[src/rtl/merged_pe_array.sv]
// merged_pe_array
// Pipelined array of P merged f/g processing elements for the polar SC
// decoder datapath. Each lane takes two W-bit two's-complement LLRs and
// produces the min-sum f result, both saturated g candidates (b+a, b-a),
// the g picked by the lane's partial-sum bit, and a saturation flag.
//
// Ports:
//   clk, rst             clock, synchronous active-high reset
//   in_valid / in_ready  input beat handshake (in_ready combinational from out_ready)
//   llr_a, llr_b         lane i operand at [i*W +: W]
//   u_sel                lane i partial-sum bit (0 -> g0, 1 -> g1)
//   out_valid / out_ready output beat handshake
//   f_out, g0_out, g1_out, g_out  lane i results, same packing as inputs
//   sat_flag             lane i: g0 or g1 clamped in this beat
//   sat_count, sat_clr   saturating count of accepted beats with any sat_flag, clear
module merged_pe_array #(
  parameter int W  = 9,
  parameter int P  = 4,
  parameter int CW = 16
) (
  input  logic           clk,
  input  logic           rst,
  input  logic           in_valid,
  output logic           in_ready,
  input  logic [P*W-1:0] llr_a,
  input  logic [P*W-1:0] llr_b,
  input  logic [P-1:0]   u_sel,
  output logic           out_valid,
  input  logic           out_ready,
  output logic [P*W-1:0] f_out,
  output logic [P*W-1:0] g0_out,
  output logic [P*W-1:0] g1_out,
  output logic [P*W-1:0] g_out,
  output logic [P-1:0]   sat_flag,
  output logic [CW-1:0]  sat_count,
  input  logic           sat_clr
);

  localparam int M = W - 1;
  localparam logic [M-1:0] MAG_MAX = '1;
  localparam logic [W-1:0] NEG_LIM = {1'b1, {M{1'b0}}};

  // Sign-magnitude y + x. Result is {sign, W-bit magnitude}; the extra
  // magnitude bit holds the overflow that stage 2 clamps.
  function automatic logic [W:0] sm_add(input logic sx, input logic [M-1:0] mx,
                                        input logic sy, input logic [M-1:0] my);
    logic [W:0] r;
    r = '0;
    if (sx == sy) begin
      r[W]     = sy;
      r[W-1:0] = {1'b0, mx} + {1'b0, my};
    end else if (my > mx) begin
      r[W]     = sy;
      r[W-1:0] = {1'b0, my - mx};
    end else if (mx > my) begin
      r[W]     = sx;
      r[W-1:0] = {1'b0, mx - my};
    end
    // equal magnitudes with unlike signs: positive zero (r stays 0)
    return r;
  endfunction

  function automatic logic [W-1:0] to_tc(input logic s, input logic [M-1:0] m);
    logic [W-1:0] t;
    t = {1'b0, m};
    return s ? (W'(0) - t) : t;
  endfunction

  logic           v1, v2, adv1, adv2;
  logic [P-1:0]   fs1, g0s1, g1s1, u1;
  logic [P*M-1:0] fm1;
  logic [P*W-1:0] g0m1, g1m1;

  logic [P-1:0]   fs_d, g0s_d, g1s_d, sat_d;
  logic [P*M-1:0] fm_d;
  logic [P*W-1:0] g0m_d, g1m_d, f_d, g0_d, g1_d, g_d;

  assign adv2      = ~v2 | out_ready;
  assign adv1      = ~v1 | adv2;
  assign in_ready  = adv1;
  assign out_valid = v2;

  for (genvar i = 0; i < P; i++) begin : g_lane
    logic [W-1:0] a, b;
    logic         sa, sb;
    logic [M-1:0] ma, mb;
    logic [W:0]   g0_sm, g1_sm;
    logic         g0_ov, g1_ov;
    logic [M-1:0] g0_m, g1_m;
    logic [W-1:0] g0_tc, g1_tc;

    // stage 1: clamp the most negative code, convert to sign-magnitude
    assign a  = llr_a[i*W +: W];
    assign b  = llr_b[i*W +: W];
    assign sa = a[W-1];
    assign sb = b[W-1];
    assign ma = (a == NEG_LIM) ? MAG_MAX : (sa ? (M'(0) - a[M-1:0]) : a[M-1:0]);
    assign mb = (b == NEG_LIM) ? MAG_MAX : (sb ? (M'(0) - b[M-1:0]) : b[M-1:0]);

    assign g0_sm = sm_add(sa, ma, sb, mb);
    assign g1_sm = sm_add(~sa, ma, sb, mb);

    assign fs_d[i]           = sa ^ sb;
    assign fm_d[i*M +: M]    = (ma <= mb) ? ma : mb;
    assign g0s_d[i]          = g0_sm[W];
    assign g1s_d[i]          = g1_sm[W];
    assign g0m_d[i*W +: W]   = g0_sm[W-1:0];
    assign g1m_d[i*W +: W]   = g1_sm[W-1:0];

    // stage 2: clamp magnitudes, re-encode, select
    assign g0_ov = g0m1[i*W +: W] > {1'b0, MAG_MAX};
    assign g1_ov = g1m1[i*W +: W] > {1'b0, MAG_MAX};
    assign g0_m  = g0_ov ? MAG_MAX : g0m1[i*W +: M];
    assign g1_m  = g1_ov ? MAG_MAX : g1m1[i*W +: M];
    assign g0_tc = to_tc(g0s1[i], g0_m);
    assign g1_tc = to_tc(g1s1[i], g1_m);

    assign f_d[i*W +: W]  = to_tc(fs1[i], fm1[i*M +: M]);
    assign g0_d[i*W +: W] = g0_tc;
    assign g1_d[i*W +: W] = g1_tc;
    assign g_d[i*W +: W]  = u1[i] ? g1_tc : g0_tc;
    assign sat_d[i]       = g0_ov | g1_ov;
  end

  always_ff @(posedge clk) begin
    if (rst) begin
      v1       <= 1'b0;
      v2       <= 1'b0;
      fs1      <= '0;
      fm1      <= '0;
      g0s1     <= '0;
      g1s1     <= '0;
      g0m1     <= '0;
      g1m1     <= '0;
      u1       <= '0;
      f_out    <= '0;
      g0_out   <= '0;
      g1_out   <= '0;
      g_out    <= '0;
      sat_flag <= '0;
    end else begin
      if (adv1) begin
        v1 <= in_valid;
        if (in_valid) begin
          fs1  <= fs_d;
          fm1  <= fm_d;
          g0s1 <= g0s_d;
          g1s1 <= g1s_d;
          g0m1 <= g0m_d;
          g1m1 <= g1m_d;
          u1   <= u_sel;
        end
      end
      if (adv2) begin
        v2 <= v1;
        // only real beats overwrite the outputs, so data holds across bubbles
        if (v1) begin
          f_out    <= f_d;
          g0_out   <= g0_d;
          g1_out   <= g1_d;
          g_out    <= g_d;
          sat_flag <= sat_d;
        end
      end
    end
  end

  always_ff @(posedge clk) begin
    if (rst || sat_clr) begin
      sat_count <= '0;
    end else if (v2 && out_ready && (|sat_flag) && (sat_count != '1)) begin
      sat_count <= sat_count + CW'(1);
    end
  end

endmodule
[config.mk]
export PLATFORM = ihp-sg13g2
export DESIGN_NAME = merged_pe_array
export DESIGN_NICKNAME = d
export VERILOG_FILES = /design/src/rtl/merged_pe_array.sv
export SDC_FILE = /design/constraint.sdc
export NUM_CORES = 1
export LEC_CHECK = 0
export ABC_AREA = 1
export BUFFER_PORTS_ARGS = -buffer_cell sg13g2_buf_4
export CORE_MARGIN = 22
export CORE_UTILIZATION = 30
export CTS_BUF_LIST = sg13g2_buf_4 sg13g2_buf_8
export CTS_CLUSTER_DIAMETER = 40
export DETAILED_ROUTE_END_ITERATION = 12
export PLACE_DENSITY_LB_ADDON = 0.25
export SLEW_MARGIN = 20
export SYNTH_ARGS = -nofsm -noshare
export SYNTH_HDL_FRONTEND = slang
export SYNTH_SLANG_ARGS = --single-unit
[constraint.sdc]
create_clock -name clk -period 2.5 [get_ports clk]
set_input_delay 0.75 -clock clk [delete_from_list [all_inputs] [get_ports clk]]
set_output_delay 0.75 -clock clk [all_outputs]
set_load 0.005 [all_outputs]
==> flow_metrics.tcl, run 1 <==
set metrics [dict create \
    leakage_nw 4340 \
    path_clk_slew_ns 0.03 \
    slew_headroom_pct 88.6 \
    core_area_um2 111000 \
    clock.fmax_ghz 0.434 \
    yosysTopAreaCell "dfrbpq_1" \
    ir_drop_v 0.0152 \
    vias 18400 \
    ant_nets 0 \
    io_pins 247 \
    io_buffers 246 \
    fin_nets 3636 \
    worst_clock_skew_ns 0.0147 \
    antenna_cells 0 \
    first_pass_iters 5 \
    post-route-drc-count 0 \
    synth.yosys.seq_area_share_pct 41.2 \
    yosysUniqueCellTypes 33 \
    wl_um 82700 \
    timing.hold.ws_ns 0.304 \
    synth_seq_cells 282 \
    yosys_warnings 1 \
    routed_via_density 5.11 \
    crit_path_start_kind "primary input" \
    grt_usage_pct 7.54 \
    final_cell_mix "buf_1, a21oi_1, nand2_1, dfrbpq_1, tiehi" \
    worst_slew_pin_slew_ns 0.287 \
    rsz0062_at_grt "false" \
    slew_viol_final 0 \
    setup_ws_ns 0.195 \
    status "finished, violations left" \
    final_common_cell "buf_1" \
    end_kind "flop" \
    die_w_um 378 \
    drtIter0Drc 608 \
    dp_hpwl_um 68800 \
    routed-wl-metal3_um 40500 \
    clockBufferDepth 3 \
    critPathLaunch "llr_b[1]" \
    rows 88 \
    area_delta_synth_final_pct 34.2 \
    grt_max_degree 17 \
    wl_metal2_um 41000 \
    synth_area_um2 33600 \
    cts_tree "built" \
    grt_overflow 0 \
    place_area_um2 42000 \
    drive_gt1_share_pct 15.1 \
    h-tree-depth 4 \
    synthTopCellsByArea "dfrbpq_1, a21oi_1, nand2_1, o21ai_1, xnor2_1" \
    finalCritPeriodShare_pct 92.2 \
    hold_start "fm1[5]$_SDFFE_PP0P_" \
    setup_violations 0 \
    avgRoutedWirePerCell_um 22.9 \
    clkSinkCount 282 \
    r2r-start "sat_count[0]$_SDFFE_PP0P_" \
    root_buffer "buf_8" \
    grt_pass1_wl_um 126000 \
    hold_violations 0 \
    min_period_ns 2.30 \
    synth_ff_type "dfrbpq_1" \
    metal4RoutedLength_um 1170 \
    syn_inst 2546 \
    grt_pass1_vias 19200 \
    cp.arrival_ns 2.54 \
    antenna_found_initial 0 \
    start_util_pct 30.2 \
    gp_congestion 0.547 \
    synth_top_area_share_pct 41.2 \
    cp.required_ns 2.73 \
    critPathKind "primary input to flop" \
    dp_slack_ns -0.194 \
    fin_area_um2 45000 \
    hold_class "flop to flop" \
    drv_cap 0 \
    drv_fanout 1 \
    worstPathMaxFanout 7 \
    cts_buffers 92 \
    p_per_area_nw_per_um2 332 \
    die_y_um 378 \
    clk_latency_ns 0.37 \
    syn_area_per_cell_um2 13.2 \
    die_area_um2 143000 \
    violations "fanout limit" \
    tapCellCount 0 \
]
-- per-stage QoR --
stage / power, W / setup TNS (ns) / std cells / util, %
5_1_grt: 0.0157 / 0 / 3612 / 40.5
4_1_cts: 0.0150 / 0 / 3609 / 40.5
3_5_place_dp: 0.00991 / -8.37 / 3458 / 37.8
2_1_floorplan: 0.00870 / -0.00676 / 2827 / -
3_3_place_gp: 0.00991 / -7.55 / 3458 / 37.8
6_report: 0.0149 / 0 / 3612 / 40.5
-- sequential cells by signal, summed over array words and instances (netlist names) --
register,flops
g0s1,4
g0m1,36
u1,4
fm1,32
v1,1
g0_out,36
sat_count,16
sat_flag,4
g1_out,36
g_out,36
g1m1,32
g1s1,4
fs1,4
out_valid,1
f_out,36
-- worst paths after layout --
check                                    to  slack, ns  cells after the start
setup / recovery       g1m1[3]$_SDFFE_PP0P_       0.20                     23
hold / removal          fm1[5]$_SDFFE_PP0P_       0.30                      2
setup reg to reg  sat_count[7]$_SDFFE_PP0P_       0.48                     16
hold reg to reg         fm1[5]$_SDFFE_PP0P_       0.30                      2
-- area by class of cell --
cell class / instances / area, um2
Clock buffer: 114 / 2690
Timing Repair Buffer: 794 / 7850
Tie cell: 282 / 2050
Inverter: 284 / 1620
Multi-Input combinational cell: 1819 / 16800
Clock inverter: 37 / 258
Fill cell: 7241 / 66100
Sequential cell: 282 / 13800
-- critical path, stage by stage --
cell      delay (ns)
buf_4           0.06
nor2_2          0.06
nand3_1         0.13
nor2_2          0.08
nand4_1         0.16
buf_4           0.13
nand2b_2        0.04
inv_1           0.03
nand2_1         0.04
nand2_1         0.08
nor2_2          0.07
inv_1           0.05
o21ai_1         0.12
nand2_1         0.08
nand2_2         0.05
nand2_1         0.06
nand2_2         0.06
inv_4           0.03
nor2b_2         0.14
nand2_1         0.08
nand2_1         0.07
nand2_1         0.06
a21oi_1         0.10
-- synth_stat cells (all sizes together) (33+ instances only) --
library cell / number
xnor2: 111
a21oi: 420
nand3: 59
inv: 284
dfrbpq: 282
a22oi: 44
nor2: 243
o21ai: 276
buf: 160
nor3: 33
xor2: 77
nand2: 460
-- metal layers --
metal / share of wire (%) / global-route usage [%]
Metal2: 50 / 17.0
Metal4: 1.4 / 0
Metal3: 49 / 13.5
Metal5: 0 / 0
-- power breakdown --
part	total (W)	internal, W	switching, W
sequential	0.00684	0.00663	0.000204
combinational	0.00300	0.00127	0.00173
clock	0.00510	0.00340	0.00171
total	0.0149	0.0113	0.00364
-- kinds of logic (layout without fill, tap and decap cells) --
kind of cell / after synthesis / after routing / share of synthesized area, %
other: 1 / 282 / 0.0216
AO/OA/AOI/OAI: 749 / 749 / 20.6
multiplexers: 1 / 1 / 0.0541
flip-flops: 282 / 282 / 41.2
XOR/XNOR: 188 / 188 / 8.13
buffers and inverters: 444 / 1229 / 8.93
AND/OR/NAND/NOR: 881 / 881 / 21.1
-- what timing repair did --
| item | in CTS | in global routing |
|---|---|---|
| hold buffers | 0 | 0 |
| setup buffers | 0 | 3 |
| resized for setup | 0 | 5 |
| endpoints found under the setup margin | 0 | 4 |
(Power assumes the default switching activity.)
==> inputs of run 2 (changes only) <==
--- a/config.mk
+++ b/config.mk
@@ -6,13 +6,14 @@
 export NUM_CORES = 1
 export LEC_CHECK = 0
 export ABC_AREA = 1
-export BUFFER_PORTS_ARGS = -buffer_cell sg13g2_buf_4
 export CORE_MARGIN = 22
 export CORE_UTILIZATION = 30
 export CTS_BUF_LIST = sg13g2_buf_4 sg13g2_buf_8
 export CTS_CLUSTER_DIAMETER = 40
 export DETAILED_ROUTE_END_ITERATION = 12
+export DONT_BUFFER_PORTS = 1
 export PLACE_DENSITY_LB_ADDON = 0.25
+export SKIP_LAST_GASP = 1
 export SLEW_MARGIN = 20
 export SYNTH_ARGS = -nofsm -noshare
 export SYNTH_HDL_FRONTEND = slang
==> run 2 against run 1 <==
- the flow still finishes with violations (fanout limit)
- critical path depth is 1 lower
- cell area decreased by 11%
- flip-flop and latch count is the same
- maximum frequency increased by 1.9%
- critical path type unchanged
- final cell count down 12%
- non-clock buffer count down 418
- via count decreased by 4.1%
- total power is 4.6% lower
- wire length fell by 1.3%
==> flow_metrics.tcl, run 2 (synthesis gave the netlist of run 1 again) <==
set metrics [dict create \
    rsz0062_at_grt "false" \
    die_y_um 378 \
    root_buffer "buf_8" \
    grt_pass1_wl_um 124000 \
    min_period_ns 2.26 \
    dp_cells 3043 \
    critPathKind "primary input to flop" \
    fin_nets 3217 \
    wl_um 81600 \
    tapCellCount 0 \
    routed_via_density 5.54 \
    drive_gt1_share_pct 8.80 \
    antenna_found_initial 0 \
    setup_violations 0 \
    ir_drop_v 0.00770 \
    setup_ws_ns 0.239 \
    drtIter0Drc 646 \
    ctsResizeCount 0 \
    end_kind "flop" \
    antenna_cells 0 \
    grt_pass1_vias 18100 \
    io_pins 247 \
    gp_congestion 0.538 \
    worstPathMaxFanout 6 \
    grt_usage_pct 7.40 \
    start_util_pct 30.2 \
    drv_fanout 1 \
    clkSinkCount 282 \
    final_cell_mix "nand2_1, a21oi_1, buf_1, dfrbpq_1, tiehi" \
    total_power_w 0.0142 \
    die_w_um 378 \
    cts_tree "built" \
    hold_class "flop to flop" \
    first_pass_iters 5 \
    cts_buffers 91 \
    clk_latency_ns 0.38 \
    crit_path_start_kind "primary input" \
    p_per_area_nw_per_um2 357 \
    avgRoutedWirePerCell_um 25.6 \
    final_common_cell "nand2_1" \
    status "finished, violations left" \
    slew_headroom_pct 85.3 \
    core_area_um2 111000 \
    hold_violations 0 \
    timing.hold.ws_ns 0.302 \
    cp.required_ns 2.73 \
    layoutNonFillerInstCount 3194 \
    clock.fmax_ghz 0.442 \
    path_clk_slew_ns 0.02 \
    dp_hpwl_um 67000 \
    io_buffers 0 \
    grt_max_degree 123 \
    leakage_nw 4580 \
    post-route-drc-count 0 \
    post-cts-setup-buffer-count 0 \
    ant_nets 0 \
    area_delta_synth_final_pct 19.0 \
    grt_overflow 0 \
    h-tree-depth 4 \
    holdBufCountCts 0 \
    finalCritPeriodShare_pct 90.4 \
    worst_slew_pin_slew_ns 0.369 \
    cp.arrival_ns 2.49 \
    violations "fanout limit" \
    die_area_um2 143000 \
    worst_clock_skew_ns 0.0324 \
    rows 88 \
    clockBufferDepth 3 \
    vias 17700 \
    drv_cap 0 \
    dp_slack_ns -0.147 \
    slew_viol_final 0 \
    fin_setup_tns_ns 0 \
]
## run 2: cell count changes in the layout (fill, tap and decap cells not counted), sizes merged
| cell | delta |
|---|---|
| buf | -428 |
| inv | +10 |
## run 2: stage by stage
stage,instance area [um2],utilization (%)
floorplan,35600,-
global placement,37200,33.4
detailed placement,37200,33.4
CTS,39900,35.9
global route,39900,35.9
finish,39900,35.9
## run 2: where the power goes
group,internal (W),switching (W)
Sequential,0.00664,0.000262
Combinational,0.000964,0.00159
Clock,0.00312,0.00167
## run 2: path summary, 6_finish.rpt
check / slack (ns) / depth (start not counted) / endpoint / from
max: 0.24 / 22 / g1m1[24]$_SDFFE_PP0P_ / llr_a[18]
min: 0.30 / 2 / fm1[5]$_SDFFE_PP0P_ / fm1[5]$_SDFFE_PP0P_
max reg2reg: 0.42 / 16 / sat_count[13]$_SDFFE_PP0P_ / sat_count[0]$_SDFFE_PP0P_
min reg2reg: 0.30 / 2 / fm1[5]$_SDFFE_PP0P_ / fm1[5]$_SDFFE_PP0P_
## run 2: metal layers
metal / global-route usage (%) / vias up / routed length [um]
Metal3: 12.9 / 272 / 39200
Metal2: 17.0 / 7940 / 40900
Metal1: - / 9473 / -
Metal4: 0.0619 / 0 / 1540
Metal5: 0 / - / 0
## run 2: critical path: stages
cell      delay (ns)
nor2_2          0.05
nand3_1         0.12
buf_1           0.11
o21ai_1         0.10
xnor2_1         0.09
nor2_1          0.14
inv_1           0.07
nor2_1          0.10
inv_2           0.05
nand2_1         0.05
nor2_1          0.07
nand2_2         0.05
nand2_2         0.05
nand2_2         0.03
nand2_2         0.05
inv_2           0.04
buf_1           0.07
buf_1           0.14
nand3b_1        0.11
o21ai_1         0.08
nand2_1         0.08
a21oi_1         0.08
## run 2: cell type report
class                      instances  area, um2
fill                            7421      71200
multi-input combinational       1819      16700
timing repair buffer             376       2940
clock buffer                     104       2450
inverter                         284       1620
sequential                       282      13800
clock inverter                    47        327
tie                              282       2050
